## src/rtl/axi4_lite_slave_regs.sv

```systemverilog
// axi4_lite_slave_regs
// AXI4-Lite slave that holds NUM_REGS 32-bit control registers. It accepts
// single-beat writes with byte strobes and single-beat reads, and answers
// OKAY, or SLVERR for addresses outside the decoded span.
//
// Ports:
//   aclk, areset            clock and synchronous active-high reset
//   s_axi_aw* / s_axi_w*    write address / write data channels
//   s_axi_b*                write response channel
//   s_axi_ar* / s_axi_r*    read address / read data channels
//   regs_out                flat register image, reg i at [32i+31:32i]
//   reg_wr_pulse            one-cycle strobe per register after a write
module axi4_lite_slave_regs #(
  parameter int NUM_REGS   = 4,
  parameter int ADDR_WIDTH = 32
) (
  input  logic                     aclk,
  input  logic                     areset,
  input  logic [ADDR_WIDTH-1:0]    s_axi_awaddr,
  input  logic [2:0]               s_axi_awprot,
  input  logic                     s_axi_awvalid,
  output logic                     s_axi_awready,
  input  logic [31:0]              s_axi_wdata,
  input  logic [3:0]               s_axi_wstrb,
  input  logic                     s_axi_wvalid,
  output logic                     s_axi_wready,
  output logic [1:0]               s_axi_bresp,
  output logic                     s_axi_bvalid,
  input  logic                     s_axi_bready,
  input  logic [ADDR_WIDTH-1:0]    s_axi_araddr,
  input  logic [2:0]               s_axi_arprot,
  input  logic                     s_axi_arvalid,
  output logic                     s_axi_arready,
  output logic [31:0]              s_axi_rdata,
  output logic [1:0]               s_axi_rresp,
  output logic                     s_axi_rvalid,
  input  logic                     s_axi_rready,
  output logic [NUM_REGS*32-1:0]   regs_out,
  output logic [NUM_REGS-1:0]      reg_wr_pulse
);

  localparam int IDX_W = $clog2(NUM_REGS);
  localparam logic [1:0] RESP_OKAY   = 2'b00;
  localparam logic [1:0] RESP_SLVERR = 2'b10;

  typedef enum logic {W_IDLE, W_RESP} w_state_t;
  typedef enum logic {R_IDLE, R_DATA} r_state_t;

  w_state_t w_state, w_state_next;
  r_state_t r_state, r_state_next;

  logic [31:0] regs [NUM_REGS];

  logic                  aw_held, w_held;
  logic [ADDR_WIDTH-1:0] aw_addr_q;
  logic [31:0]           w_data_q;
  logic [3:0]            w_strb_q;

  logic                  aw_hs, w_hs, ar_hs, b_hs, r_hs;
  logic                  aw_have, w_have, commit;
  logic [ADDR_WIDTH-1:0] wr_addr;
  logic [31:0]           wr_data;
  logic [3:0]            wr_strb;
  logic                  wr_in_range, rd_in_range;
  logic [IDX_W-1:0]      wr_idx, rd_idx;

  logic                  aw_held_next, w_held_next;
  logic                  awready_next, wready_next;
  logic [NUM_REGS-1:0]   pulse_next;

  // Byte offset within a word and the protection bits carry no meaning here.
  logic unused_bits;
  assign unused_bits = ^{wr_addr[1:0], s_axi_araddr[1:0], s_axi_awprot, s_axi_arprot};

  assign aw_hs = s_axi_awvalid && s_axi_awready;
  assign w_hs  = s_axi_wvalid  && s_axi_wready;
  assign ar_hs = s_axi_arvalid && s_axi_arready;
  assign b_hs  = s_axi_bvalid  && s_axi_bready;
  assign r_hs  = s_axi_rvalid  && s_axi_rready;

  // A beat counts as available either from its holding register or from a
  // handshake completing this cycle, so the commit can happen on the same
  // edge as the later of the two handshakes.
  assign aw_have = aw_held || aw_hs;
  assign w_have  = w_held  || w_hs;
  assign commit  = (w_state == W_IDLE) && aw_have && w_have;

  assign wr_addr = aw_held ? aw_addr_q : s_axi_awaddr;
  assign wr_data = w_held  ? w_data_q  : s_axi_wdata;
  assign wr_strb = w_held  ? w_strb_q  : s_axi_wstrb;

  // Anything at or above NUM_REGS*4 has a nonzero bit above the index field.
  assign wr_in_range = (wr_addr[ADDR_WIDTH-1:IDX_W+2] == '0);
  assign rd_in_range = (s_axi_araddr[ADDR_WIDTH-1:IDX_W+2] == '0);
  assign wr_idx      = wr_addr[IDX_W+1:2];
  assign rd_idx      = s_axi_araddr[IDX_W+1:2];

  // Ready flags are computed from the current state and registered, which
  // leaves one idle cycle with both readies low after each B handshake.
  always_comb begin
    w_state_next = w_state;
    aw_held_next = 1'b0;
    w_held_next  = 1'b0;
    awready_next = 1'b0;
    wready_next  = 1'b0;
    pulse_next   = '0;
    case (w_state)
      W_IDLE: begin
        if (commit) begin
          w_state_next = W_RESP;
          if (wr_in_range) pulse_next[wr_idx] = 1'b1;
        end else begin
          aw_held_next = aw_have;
          w_held_next  = w_have;
          awready_next = !aw_have;
          wready_next  = !w_have;
        end
      end
      W_RESP: begin
        if (b_hs) w_state_next = W_IDLE;
      end
      default: w_state_next = W_IDLE;
    endcase
  end

  always_ff @(posedge aclk) begin
    if (areset) begin
      w_state       <= W_IDLE;
      aw_held       <= 1'b0;
      w_held        <= 1'b0;
      aw_addr_q     <= '0;
      w_data_q      <= '0;
      w_strb_q      <= '0;
      s_axi_awready <= 1'b0;
      s_axi_wready  <= 1'b0;
      s_axi_bvalid  <= 1'b0;
      s_axi_bresp   <= RESP_OKAY;
      reg_wr_pulse  <= '0;
    end else begin
      w_state       <= w_state_next;
      aw_held       <= aw_held_next;
      w_held        <= w_held_next;
      s_axi_awready <= awready_next;
      s_axi_wready  <= wready_next;
      reg_wr_pulse  <= pulse_next;
      if (aw_hs) aw_addr_q <= s_axi_awaddr;
      if (w_hs) begin
        w_data_q <= s_axi_wdata;
        w_strb_q <= s_axi_wstrb;
      end
      if (commit) begin
        s_axi_bvalid <= 1'b1;
        s_axi_bresp  <= wr_in_range ? RESP_OKAY : RESP_SLVERR;
      end else if (b_hs) begin
        s_axi_bvalid <= 1'b0;
      end
    end
  end

  always_ff @(posedge aclk) begin
    if (areset) begin
      for (int i = 0; i < NUM_REGS; i++) regs[i] <= '0;
    end else if (commit && wr_in_range) begin
      for (int k = 0; k < 4; k++) begin
        if (wr_strb[k]) regs[wr_idx][8*k +: 8] <= wr_data[8*k +: 8];
      end
    end
  end

  always_comb begin
    r_state_next = r_state;
    case (r_state)
      R_IDLE:  if (ar_hs) r_state_next = R_DATA;
      R_DATA:  if (r_hs)  r_state_next = R_IDLE;
      default: r_state_next = R_IDLE;
    endcase
  end

  // Read data is sampled before any same-edge write lands, so a colliding
  // read returns the pre-write value.
  always_ff @(posedge aclk) begin
    if (areset) begin
      r_state       <= R_IDLE;
      s_axi_arready <= 1'b0;
      s_axi_rvalid  <= 1'b0;
      s_axi_rdata   <= '0;
      s_axi_rresp   <= RESP_OKAY;
    end else begin
      r_state       <= r_state_next;
      s_axi_arready <= (r_state_next == R_IDLE);
      s_axi_rvalid  <= (r_state_next == R_DATA);
      if (ar_hs) begin
        s_axi_rdata <= rd_in_range ? regs[rd_idx] : 32'h0;
        s_axi_rresp <= rd_in_range ? RESP_OKAY : RESP_SLVERR;
      end
    end
  end

  for (genvar g = 0; g < NUM_REGS; g++) begin : g_regs_out
    assign regs_out[32*g +: 32] = regs[g];
  end

endmodule

```

## config.mk

```make
export PLATFORM = asap7
export DESIGN_NAME = axi4_lite_slave_regs
export DESIGN_NICKNAME = d
export VERILOG_FILES = /design/src/rtl/axi4_lite_slave_regs.sv
export SDC_FILE = /design/constraint.sdc
export NUM_CORES = 1
export LEC_CHECK = 0
export BUFFER_PORTS_ARGS = -buffer_cell BUFx2_ASAP7_75t_R
export CAP_MARGIN = 20
export CORE_UTILIZATION = 60
export CORNER = TC
export CTS_CLUSTER_SIZE = 28
export DETAILED_ROUTE_END_ITERATION = 8
export GPL_TIMING_DRIVEN = 1
export PLACE_DENSITY = 0.95
export SYNTH_ARGS = -nofsm -noshare
export SYNTH_HDL_FRONTEND = slang
export SYNTH_SLANG_ARGS = --single-unit
```

## constraint.sdc

```tcl
# times in ps, capacitances in fF
create_clock -name aclk -period 850 [get_ports aclk]
set_clock_uncertainty 10 [all_clocks]
set_input_delay 170 -clock aclk [delete_from_list [all_inputs] [get_ports aclk]]
set_output_delay 170 -clock aclk [all_outputs]
set_load 0.5 [all_outputs]
```

==> results of run 1 <==
-- Yosys cell counts --
cell and n:
BUFx12f_ASAP7_75t_R 2, OA21x2_ASAP7_75t_R 166, OAI22x1_ASAP7_75t_R 32, BUFx3_ASAP7_75t_R 16, BUFx6f_ASAP7_75t_R 7, NAND2x1_ASAP7_75t_R 141
OR2x2_ASAP7_75t_R 1, NAND3x2_ASAP7_75t_R 12, AND5x2_ASAP7_75t_R 1, AOI21x1_ASAP7_75t_R 2, NOR2x1_ASAP7_75t_R 37, AO32x1_ASAP7_75t_R 96
AO21x2_ASAP7_75t_R 3, AO221x1_ASAP7_75t_R 1, NAND3x1_ASAP7_75t_R 2, AND3x1_ASAP7_75t_R 10, AND2x2_ASAP7_75t_R 89, AND3x2_ASAP7_75t_R 1
OA31x2_ASAP7_75t_R 32, OR3x1_ASAP7_75t_R 6, AND3x4_ASAP7_75t_R 1, OR5x1_ASAP7_75t_R 5, INVx1_ASAP7_75t_R 209, OA211x2_ASAP7_75t_R 99
AO21x1_ASAP7_75t_R 70, AND5x1_ASAP7_75t_R 2, BUFx2_ASAP7_75t_R 105, TIELOx1_ASAP7_75t_R 1, NOR3x1_ASAP7_75t_R 3, DFFHQNx1_ASAP7_75t_R 240
OR4x1_ASAP7_75t_R 8, AND4x1_ASAP7_75t_R 69, INVx2_ASAP7_75t_R 3, AO31x2_ASAP7_75t_R 4
-- cell usage in the layout (no fill, tap or decap), drive strengths merged, types with 69 or more instances in the layout --
cell	netlist	layout
AND2	89	89
AND4	69	69
AO21	73	73
AO32	96	96
BUF	130	336
DFFHQN	240	240
INV	212	212
NAND2	141	141
OA21	166	166
OA211	99	99
-- power by group through the flow --
stage | registers [W] | logic [W] | clock network (W)
floorplan | 0.000367 | 0.0000836 | 0
global placement | 0.000367 | 0.0000972 | 0
detailed placement | 0.000368 | 0.0000984 | 0
CTS | 0.000357 | 0.0000987 | 0.000262
global route | 0.000356 | 0.000104 | 0.000274
finish | 0.000356 | 0.0000999 | 0.000263
-- layout make-up --
cell class / instances / area, um2 / share of cell area
tie: 2 / 0.0875 / 0.000418
inverter: 212 / 9.35 / 0.0446
multi-input combinational: 893 / 97.5 / 0.466
sequential: 240 / 70.0 / 0.334
tap: 130 / 3.79 / 0.0181
clock buffer: 47 / 6.84 / 0.0327
timing repair buffer: 289 / 21.8 / 0.104
-- sequential cells by signal, indices dropped and copies added (netlist names), 4 cells and up --
register and cells:
w_strb_q 4, aw_addr_q 30, regs 128, w_data_q 32, s_axi_rdata 32, reg_wr_pulse 4
-- routing by layer --
metal	vias up	share of wire	track usage
M3	1427	0.46	0.243
M6	0	0	0
M1	5546	-	-
M7	-	0	0
M4	187	0.18	0.0482
M5	2	0.033	0.0260
M2	7545	0.33	0.299
-- stage by stage --
stage | cells | hold slack [ps]
6_report | 1813 | 50.0
5_1_grt | 1813 | 51.8
4_1_cts | 1812 | 49.6
3_5_place_dp | 1765 | 51.9
3_3_place_gp | 1765 | 49.4
2_1_floorplan | 1477 | 48.3
-- cell families (layout without fill, tap and decap cells) --
logic type | after synthesis | after routing | synth area share
AOI/OAI and AO/OA | 505 | 505 | 0.315
buffers and inverters | 342 | 548 | 0.106
DFF | 240 | 240 | 0.373
other | 1 | 2 | 0.000233
and+or+nand+nor | 388 | 388 | 0.205
-- worst min path at each step --
stage           start  slack (ps)      endpoint  cells after the start
2_1_floorplan  w_held          48  s_axi_wready                      1
3_3_place_gp   w_held          49  s_axi_wready                      1
3_5_place_dp   w_held          52  s_axi_wready                      1
4_1_cts        w_held          50  s_axi_wready                      1
5_1_grt        w_held          52  s_axi_wready                      1
6_report       w_held          50  s_axi_wready                      1
==> results.txt, run 1 <==
The total standard cell area after synthesis is 187 um2. The number of instances in the synthesized netlist is 1476. By area the synthesized netlist is led by DFFHQNx1_ASAP7_75t_R, OA21x2_ASAP7_75t_R, NAND2x1_ASAP7_75t_R. The pre-CTS worst setup slack came out at 221 ps. The number of cell instances on the worst register-to-register path came out at 8. The overall track demand over capacity in global routing is 0.126.

The combinational group share of total power came out at 0.139. The area growth from synthesis to layout came out at 11.7%. The maximum clock rate came out at 1.76 GHz. The core utilization of the finished layout came out at 0.678. The register bit total from synthesis is 240. The total I/O pin count is 286.

The number of buffers inserted by port buffering is 273. The post-CTS resize count is 0. After detailed routing, the average wire length per cell comes to 2.35 um. The total internal power came out at 0.000540 W. By startpoint and endpoint, the worst setup path is classified as input pin to register.

The post-route setup TNS is 0 ps. The clock sink count is 240. The count of endpoints failing hold in the final timing report came out at 0. The initial core utilization is 0.607. After clock tree synthesis, the clock-pin slew on the worst setup and hold paths is 16 ps.

The tool flagged a number of max-cap violations equal to 0. The instance count on the critical path came out at 9. The wire length of the first global-routing pass came out at 6460 um. In this run the deepest clock path goes through 3 buffers.

The data arrival time at the worst-slack endpoint is 640 ps. The worst setup margin is 282 ps. Headroom to the max-slew limit came out at 0.218. The depth of the CTS H-tree is 1.

Entering global routing, the biggest net connects 177 pins. The share of total power dissipated in the clock network is 0.366. The sequential area share after synthesis came out at 0.373. The signal on the critical path passes through BUFx2 -> INVx4 -> AND2x2 -> AND3x1 -> AND3x2 -> BUFx6f -> BUFx24 -> AND4x1 -> OA21x2. The worst setup slack for register-to-register paths is 321 ps. In this run the critical register-to-register path is captured at regs[0][18].

After global routing the overflow that remains totals 0. The run finished with clean final reports. For the pin with the worst max-slew slack, the measured transition is 250 ps.

The leakage dissipation came out at 200 nW. The clock root buffer is BUFx4_ASAP7_75t_R. Across the VDD grid, the largest voltage drop is 0.00121 V.

The slowest stage of the critical path belongs to the cell BUFx24_ASAP7_75t_R. The fraction of the cycle the final worst path needs is 0.668. The number of different library cells used by synthesis comes to 34. The total number of vias is 14707. The count of antenna diodes in the layout came out at 0. The most critical setup path has its startpoint at areset. After detailed routing, the number of remaining DRC violations is 0. After the last flow step, the layout net total stands at 1778. The final design instance area without fill came out at 209 um2. The total half-perimeter wirelength after legalization and detailed placement is 3060 um. The proportion of power drawn by flip-flops and latches is 0.496. The placer congestion estimate came out at 0.570. The clock latency on the worst-skew pair is 99 ps.

The count of nets left with antenna violations once routing finished came out at 0. The power after layout came out at 0.000719 W. The share of synthesized area in the top cell type comes to 0.373. The total net switching power is 0.000179 W. The kind of launch point of the worst setup path is an input pin. The minimum clock period after layout came out at 568 ps. The largest total area in the synthesized netlist belongs to DFFHQNx1_ASAP7_75t_R. The number of global-route vias before repair is 12725. The number of buffers inserted for hold repair after clock tree synthesis came out at 0. In the final routing, the length of wire on M2 measures 1410 um. The placeable core region is 309 um2. The largest single stage delay on the critical path is 68 ps. The routed length on M3 is 1950 um. The highest net fanout along the worst path came out at 106. The wire length on M4 is 762 um. The violation count after the first detailed-route iteration came out at 445. The startpoint of the worst-slack reg-to-reg timing path is w_held. The areal power density over the cells came out at 3440 mW/mm2. The tightest min-delay check is of the register to register type. The total cell area at the placement stage came out at 202 um2. The total setup buffers inserted after CTS came out at 0. The cell family contributing the most delay on the critical path is buffers and inverters. The die footprint came out at 387 um2. The synthesized area per cell is 0.127 um2. The number of slew-limit violations in the final report is 0. The number of detailed-route iterations in the first pass came out at 5. The initialized floorplan defines 65 standard-cell rows. TritonCTS built the clock tree. The number of buffers created by CTS is 27. The horizontal extent of the die came out at 19.7 um.

The floorplan step set the die height to 19.7 um. The proportion of layout cells with a drive suffix above 1 is 0.444. Of the total power, the share spent switching nets is 0.249. Following the worst setup path forward leads to its endpoint at regs[0][18]. Setup violations remaining at the end of the flow were counted as 0. The final layout contains routed wiring with a total length of 4270 um. The capturing element type of the critical path is a register.

The filler cell count is 1421. The via density per instance came out at 8.11. The number of buffers and inverters on the critical path is 4. The data required time at the worst endpoint is 922 ps.

Setup repair after global routing left no endpoint under its margin. For this run, the number of Yosys warnings is 1.
(Power assumes the default switching activity.)
==> run 2, diff against run 1 <==
Settings changed: ABC_AREA set to 1, CORE_UTILIZATION 60 to 56, PLACE_DENSITY 0.95 to 0.93.
Clock period 850 ps to 550 ps, I/O delays scaled along.
==> results.txt, run 2 <==
The run finished with clean final reports. The worst hold slack after final layout is 26.8 ps (-23.2 ps). The via density per instance is 7.48 (-7.7%). The wire length on M4 is 630 um (-17%). The routed wire length came out at 4250 um (-0.33%). The minimum clock period after layout is 451 ps. The tree is rooted in a BUFx4_ASAP7_75t_R. The clock latency on the worst-skew pair is 101 ps (+2 ps). The post-route setup TNS is 0 ps (unchanged). The complex-gate fraction of the synthesized area is 0.285 (-0.0302). The post-CTS resize count came out at 0 (unchanged).

The areal power density over the cells is 5370 mW/mm2 (+56%). The commonest non-fill, non-tap cell in the layout is NAND2x1_ASAP7_75t_R. The simple-gate share of the synthesized area came out at 0.244 (+0.0389).

In the final layout, the registers with the most flip-flops are regs: 128 flops, s_axi_rdata: 32 flops, w_data_q: 32 flops. By area, the combinational part of the netlist is dominated by compound AO/OA/AOI/OAI gates. The number of global-route vias before repair came out at 12861 (+1.1%). The highest net fanout along the worst path was 24 (-77%). The total cell area at the placement stage is 201 um2 (-0.30%). The data required time at the worst endpoint came out at 629 ps (-293 ps). The count of antenna-violating nets left after detailed routing is 0 (unchanged).

The maximum clock rate came out at 2.22 GHz. In the layout the commonest cells are NAND2x1_ASAP7_75t_R, BUFx2_ASAP7_75t_R, DFFHQNx1_ASAP7_75t_R. The number of slew-limit violations in the final report came out at 0 (unchanged). The synthesized area per cell was 0.123 um2 (-3.3%). The number of buffers inserted for hold repair after clock tree synthesis is 0 (unchanged). DFFHQNx1_ASAP7_75t_R takes more of the synthesized area than any other cell. The path class of the tightest hold or removal check is input pin to register. The maximum VDD drop came to 0.00190 V (+57%).

The die footprint came out at 401 um2 (+3.5%). The proportion of layout cells with a drive suffix above 1 was 0.271 (-0.174). The setup path with the least slack is of type register to register.

The number of failing setup endpoints in the final timing report is 0 (unchanged). The transition at the pin with the smallest max-transition slack is 163 ps (-86.8 ps). The number of core rows came out at 66 (+1.5%). After synthesis, the cell types taking the most area are DFFHQNx1_ASAP7_75t_R, NAND2x1_ASAP7_75t_R, OAI21x1_ASAP7_75t_R. The top cell type's share of synthesized area is 0.385 (+0.0115). The data arrival time at the worst-slack endpoint was 531 ps (-110 ps). The leakage dissipation was 189 nW (-5.5%). The placeable core region came out at 320 um2 (+3.7%). The kind of launch point of the worst setup path is a register. The pre-CTS worst setup slack came to 104 ps (-118 ps).

The initial core utilization is 0.567 (-0.0393). The total half-perimeter wirelength after legalization and detailed placement came out at 3250 um (+6.2%). The commonest cells after synthesis are NAND2x1_ASAP7_75t_R, DFFHQNx1_ASAP7_75t_R, INVx1_ASAP7_75t_R. The total number of vias is 14033 (-4.6%). The number of detailed-route iterations in the first pass came to 4 (-1).

The filler cell count is 1521 (+7.0%). The average wire per standard cell came to 2.27 um (-3.6%). The clock sink count is 240 (unchanged). The total setup buffers inserted after CTS came out at 0 (unchanged).

The post-placement cell count came out at 1825 (+3.4%). The headroom to the max-slew limit is 0.489 (+0.271). The depth of the CTS H-tree came to 1 (unchanged). The number of distinct library cells after synthesis is 30 (-12%). The count of max-cap constraint violations is 0 (unchanged). The remaining design rule violation count came to 0 (unchanged). regs holds more flip-flops than any other register.

The placer congestion estimate is 0.614 (+7.7%). The share of flip-flops with an asynchronous set or reset is 0 (unchanged). The maximum number of pins on one net before global-route repair is 71 (-60%). The height of the chip is 20.0 um (+1.7%). The number of instances in the synthesized netlist came out at 1480 (+0.27%). The count of endpoints failing hold in the final timing report is 0 (unchanged). The number of nets in the layout came out at 1836 (+3.3%). The total I/O pin count came out at 286 (unchanged). The adder-cell area share of the yosys netlist came out at 0 (unchanged). The wire length on M2 was 1420 um (+0.28%). The register clock-pin slew on the reported worst setup and hold paths was 16 ps (about the same).

The number of buffers inserted by port buffering was 273 (unchanged). The overall track demand over capacity in global routing came out at 0.125 (-0.00125). The buffer depth of the longest clock path is 3 (unchanged). The worst setup margin came out at 98.9 ps (-183 ps). The most common cell in the synthesized netlist is NAND2x1_ASAP7_75t_R. The routed length on M3 is 1980 um (+1.7%).

The number of synthesis warnings is 1 (unchanged). The final design instance area without fill is 209 um2 (-0.38%). The flip-flop count of the largest register after layout is 128 (unchanged).

The total standard cell area after synthesis came out at 182 um2 (-3.0%). The worst setup path is captured at a register. The area growth from synthesis to layout is 14.7%. Setup repair after global routing left no endpoint under its margin. The register bit total from synthesis came out at 240 (unchanged). The count of antenna diodes in the layout came out at 0 (unchanged). The violation count after the first detailed-route iteration came out at 360 (-19%). The wire length of the first global-routing pass is 6550 um (+1.4%). The sequential area share after synthesis is 0.385 (+0.0115).

The non-filler instance count after layout was 1875 (+3.4%). The clock tree from TritonCTS is done. The xor and xnor area share after synthesis is 0 (unchanged). The horizontal extent of the die came to 20.0 um (+1.7%). The number of buffers created by CTS is 28 (+3.7%).

The detailed router used layers up to and including M6. The total global routing overflow is 0 (unchanged). The most used flip-flop cell after synthesis is DFFHQNx1_ASAP7_75t_R. The fraction of the cycle the final worst path needs came out at 0.820.
==> run 2: changes by cell type after synthesis, sizes merged, moves of 9 or more <==
| cell | before | now |
|---|---|---|
| OA21 | 166 | 39 |
| OA211 | 99 | 52 |
| AO32 | 96 | 32 |
| NOR2 | 37 | 74 |
| OAI22 | 32 | 0 |
| AO21 | 73 | 82 |
| AND4 | 69 | 0 |
| AOI21 | 2 | 65 |
| OA31 | 32 | 0 |
| NAND2 | 141 | 354 |
| BUF | 130 | 83 |
| OAI21 | 0 | 187 |
| AND2 | 89 | 16 |
==> run 2: final timing paths <==
kind / from / end / slack (ps) / depth (start not counted)
worst min-delay path: s_axi_awaddr[15] / aw_addr_q[15] / 27 / 2
worst max-delay path: aw_held / regs[2][21] / 99 / 9
worst min register to register: w_strb_q[0] / w_strb_q[0] / 42 / 1
worst max register to register: aw_held / regs[2][21] / 99 / 9
==> run 2: routing by layer <==
layer	global-route usage	up-vias
M1	-	5286
M2	0.286	7394
M3	0.246	1136
M4	0.0394	215
M5	0.0396	2
M6	0	0
M7	0	-
==> run 2: where the power goes <==
group,switching [W],total (W),internal (W)
registers,0.0000141,0.000554,0.000540
clock network,0.000182,0.000417,0.000234
logic,0.0000900,0.000150,0.0000596
total,0.000287,0.00112,0.000833
==> run 2: cell type report <==
cell class,instances,area (um2),share of cell area
multi-input combinational,950,96.2,0.461
inverter,206,9.10,0.0436
tap,132,3.85,0.0185
sequential,240,70.0,0.336
tie,2,0.0875,0.000419
clock buffer,49,7.03,0.0337
clock inverter,1,0.0729,0.000350
timing repair buffer,295,22.2,0.107
==> run 2: cell families (layout without fill, tap and decap cells) <==
kind of cell / after synthesis / count (layout)
simple gates: 484 / 484
buf+inv: 289 / 551
other cells: 1 / 2
compound gates: 466 / 466
flops: 240 / 240
==> run 2: critical path, cell delays in order (launching register included) <==
cell,delay [ps]
DFFHQNx1_ASAP7_75t_R,117
INVx2_ASAP7_75t_R,64
AND2x2_ASAP7_75t_R,39
NAND2x1_ASAP7_75t_R,15
AOI22x1_ASAP7_75t_R,16
NAND2x1_ASAP7_75t_R,28
AOI211x1_ASAP7_75t_R,16
BUFx3_ASAP7_75t_R,52
OAI21x1_ASAP7_75t_R,50
OAI21x1_ASAP7_75t_R,15
==> run 2: stage by stage <==
step           power [W]  utilization
2_1_floorplan   0.000691            -
3_3_place_gp    0.000716        0.629
3_5_place_dp    0.000719        0.629
4_1_cts          0.00112        0.651
5_1_grt          0.00114        0.651
6_report         0.00112        0.651
==> run 3, diff against run 2 <==
Settings changed: ABC_AREA 1 to 0, CORE_UTILIZATION 56 to 51, PLACE_DENSITY 0.93 to 0.9.
Clock period 550 ps to 380 ps, I/O delays scaled along.
==> results.txt, run 3 (synthesis results as in run 1) <==
The number of buffers inserted by port buffering came out at 273 (unchanged). Among the stages of the critical path, the cell type that occurs most often is AND4x1_ASAP7_75t_R. Counting flops per register, the top entry is regs.

The worst stage delay on the critical path is 65 ps (-52 ps). The placeable core region is 361 um2 (+13%). The number of nets in the layout came out at 1875 (+2.1%). The count of antenna-violating nets left after detailed routing is 0 (unchanged).

Setup repair after global routing left no endpoint under its margin. The transition at the pin with the smallest max-transition slack came to 178 ps (+14.4 ps). The areal power density over the cells is 7610 mW/mm2 (+42%).

The worst hold slack after final layout is 7.52 ps (-19.3 ps). The count of antenna diodes in the layout is 0 (unchanged). The maximum number of pins on one net before global-route repair came to 197 (+180%). The total global routing overflow came out at 0 (unchanged).

The commonest non-fill, non-tap cell in the layout is BUFx2_ASAP7_75t_R. The remaining design rule violation count is 0 (unchanged). The first element of the critical path is aw_held. The worst setup path is of the register to register kind.

The number of slew-limit violations in the final report is 0 (unchanged). The overall track demand over capacity in global routing came to 0.117 (-0.00797). The routed length on M3 came out at 2100 um (+5.6%). The horizontal extent of the die is 21.2 um (+5.8%).

The total cell area at the placement stage came to 207 um2 (+2.7%). The routed wire length is 4540 um (+6.9%). Grouping stages by cell kind, the critical path spends the most delay in simple AND/OR/NAND/NOR gates. The maximum clock rate came out at 2.67 GHz (+20%). The die footprint is 448 um2 (+12%). The depth of the CTS H-tree came out at 1 (unchanged). The clock latency on the worst-skew pair came out at 103 ps (+2 ps).

The final design instance area without fill came out at 220 um2 (+5.4%). The highest net fanout along the worst path is 86 (+260%). The initial core utilization came out at 0.519 (-0.0486). The clock sink count came out at 240 (unchanged). The largest registers in the layout are regs: 128 flops, s_axi_rdata: 32 flops, w_data_q: 32 flops. The violation count after the first detailed-route iteration is 452 (+26%). The fraction of the cycle the final worst path needs came out at 0.987 (+0.167). The leakage dissipation was 217 nW (+15%).

The total half-perimeter wirelength after legalization and detailed placement is 3250 um (+0.22%). The tree is rooted in a BUFx4_ASAP7_75t_R. The data arrival time at the worst-slack endpoint is 455 ps (-75 ps). The clock tree from TritonCTS is done. The critical path goes through INVx3 -> AND4x1 -> AO21x1 -> AND3x2 -> BUFx24 -> AND4x1 -> OA21x2. The area growth from synthesis to layout is 17.3%. STA classifies the critical path startpoint as a register. The headroom to the max-slew limit was 0.444 (-0.0449). The via density per instance came to 7.78 (+3.9%). The startpoint identified for the worst register-to-register timing path is aw_held. The total number of vias came out at 14959 (+6.6%). The count of max-cap constraint violations is 0 (unchanged). The number of buffers and inverters on the critical path is 2 (unchanged). The data required time at the worst endpoint came out at 460 ps (-169 ps). The height of the chip came to 21.2 um (+5.8%).

The minimum clock period after layout is 375 ps (-76.0 ps). The worst hold path startpoint is s_axi_arvalid. The run finished with clean final reports. STA classifies the critical path endpoint as a register. The buffer depth of the longest clock path is 3 (unchanged). The number of buffers created by CTS is 29 (+3.6%). The flip-flop count of the largest register after layout is 128 (unchanged).

The proportion of layout cells with a drive suffix above 1 came out at 0.476 (+0.205). The wire length of the first global-routing pass came out at 6970 um (+6.4%). The power after layout is 0.00167 W (+49%). The cell with the biggest individual delay on the critical path is DFFHQNx1_ASAP7_75t_R. The register clock-pin slew on the reported worst setup and hold paths came out at 17 ps (about the same). The number of core rows came out at 70 (+6.1%).

The wire length on M4 is 659 um (+4.6%). The maximum VDD drop is 0.00290 V (+53%). The number of failing setup endpoints in the final timing report is 0 (unchanged). The total I/O pin count is 286 (unchanged).

The type of the tightest min-delay check is input pin to register. The average wire per standard cell came out at 2.36 um (+4.2%). The count of endpoints failing hold in the final timing report was 0 (unchanged). The number of detailed-route iterations in the first pass came out at 4 (unchanged). The number of global-route vias before repair is 13411 (+4.3%). In the layout the commonest cells are BUFx2_ASAP7_75t_R, DFFHQNx1_ASAP7_75t_R, INVx1_ASAP7_75t_R. The placer congestion estimate is 0.570 (-7.2%). The wire length on M2 came out at 1640 um (+16%).
-- run 3: cell count changes in the layout (fill, tap and decap cells not counted), sizes merged, moves of 37 or more --
cell,change
AND4,+69
NOR2,-37
NAND2,-213
OA211,+47
AO32,+64
BUF,+89
OA21,+127
AOI21,-63
OAI21,-187
AND2,+73
-- run 3: worst register-to-register path: stages, from the launching register on --
cell and delay (ps):
DFFHQNx1_ASAP7_75t_R 65, INVx3_ASAP7_75t_R 29, AND4x1_ASAP7_75t_R 36, AO21x1_ASAP7_75t_R 32, AND3x2_ASAP7_75t_R 47, BUFx24_ASAP7_75t_R 35
AND4x1_ASAP7_75t_R 81, OA21x2_ASAP7_75t_R 29
-- run 3: worst paths after layout --
path                                endpoint  slack [ps]  cells past startpoint
worst max-delay path              regs[1][4]           5                      7
worst min-delay path                 r_state           8                      3
worst max register to register    regs[1][4]           5                      7
worst min register to register  s_axi_wready          48                      1
-- run 3: layout make-up --
| class | instances | area [um2] |
|---|---|---|
| Clock buffer | 49 | 7.28 |
| Tap cell | 140 | 4.08 |
| Inverter | 212 | 9.36 |
| Sequential cell | 240 | 70.0 |
| Timing Repair Buffer | 384 | 31.3 |
| Fill cell | 1627 | 141 |
| Multi-Input combinational cell | 893 | 97.5 |
| Clock inverter | 3 | 0.262 |
| Tie cell | 2 | 0.0875 |
-- run 3: layer usage --
metal  vias up  track usage
M7           -            0
M6           2            0
M5           2       0.0237
M4         178       0.0354
M3        1246        0.227
M2        7787        0.285
M1        5744            -
-- run 3: stage by stage --
step / util / setup TNS [ps] / setup WS [ps] / instances
2_1_floorplan: - / 0 / 32.1 / 1477
3_3_place_gp: 0.573 / -2.67 / -0.613 / 1802
3_5_place_dp: 0.573 / -39.5 / -4.53 / 1802
4_1_cts: 0.607 / 0 / 10.6 / 1922
5_1_grt: 0.609 / 0 / 2.02 / 1923
6_report: 0.609 / 0 / 4.88 / 1923
-- run 3: power breakdown --
group / switching, W / leakage (nW) / internal, W
clock network: 0.000279 / 9.87 / 0.000355
registers: 0.0000164 / 52.9 / 0.000781
logic: 0.000130 / 154 / 0.000113
-- run 3: repair_timing --
| action | CTS | global route |
|---|---|---|
| setup endpoints to repair | 0 | 12 |
| hold buffers | 68 | 0 |
| setup buffers | 0 | 0 |
| gates resized for setup | 0 | 1 |
| hold endpoints to repair | 70 | 0 |
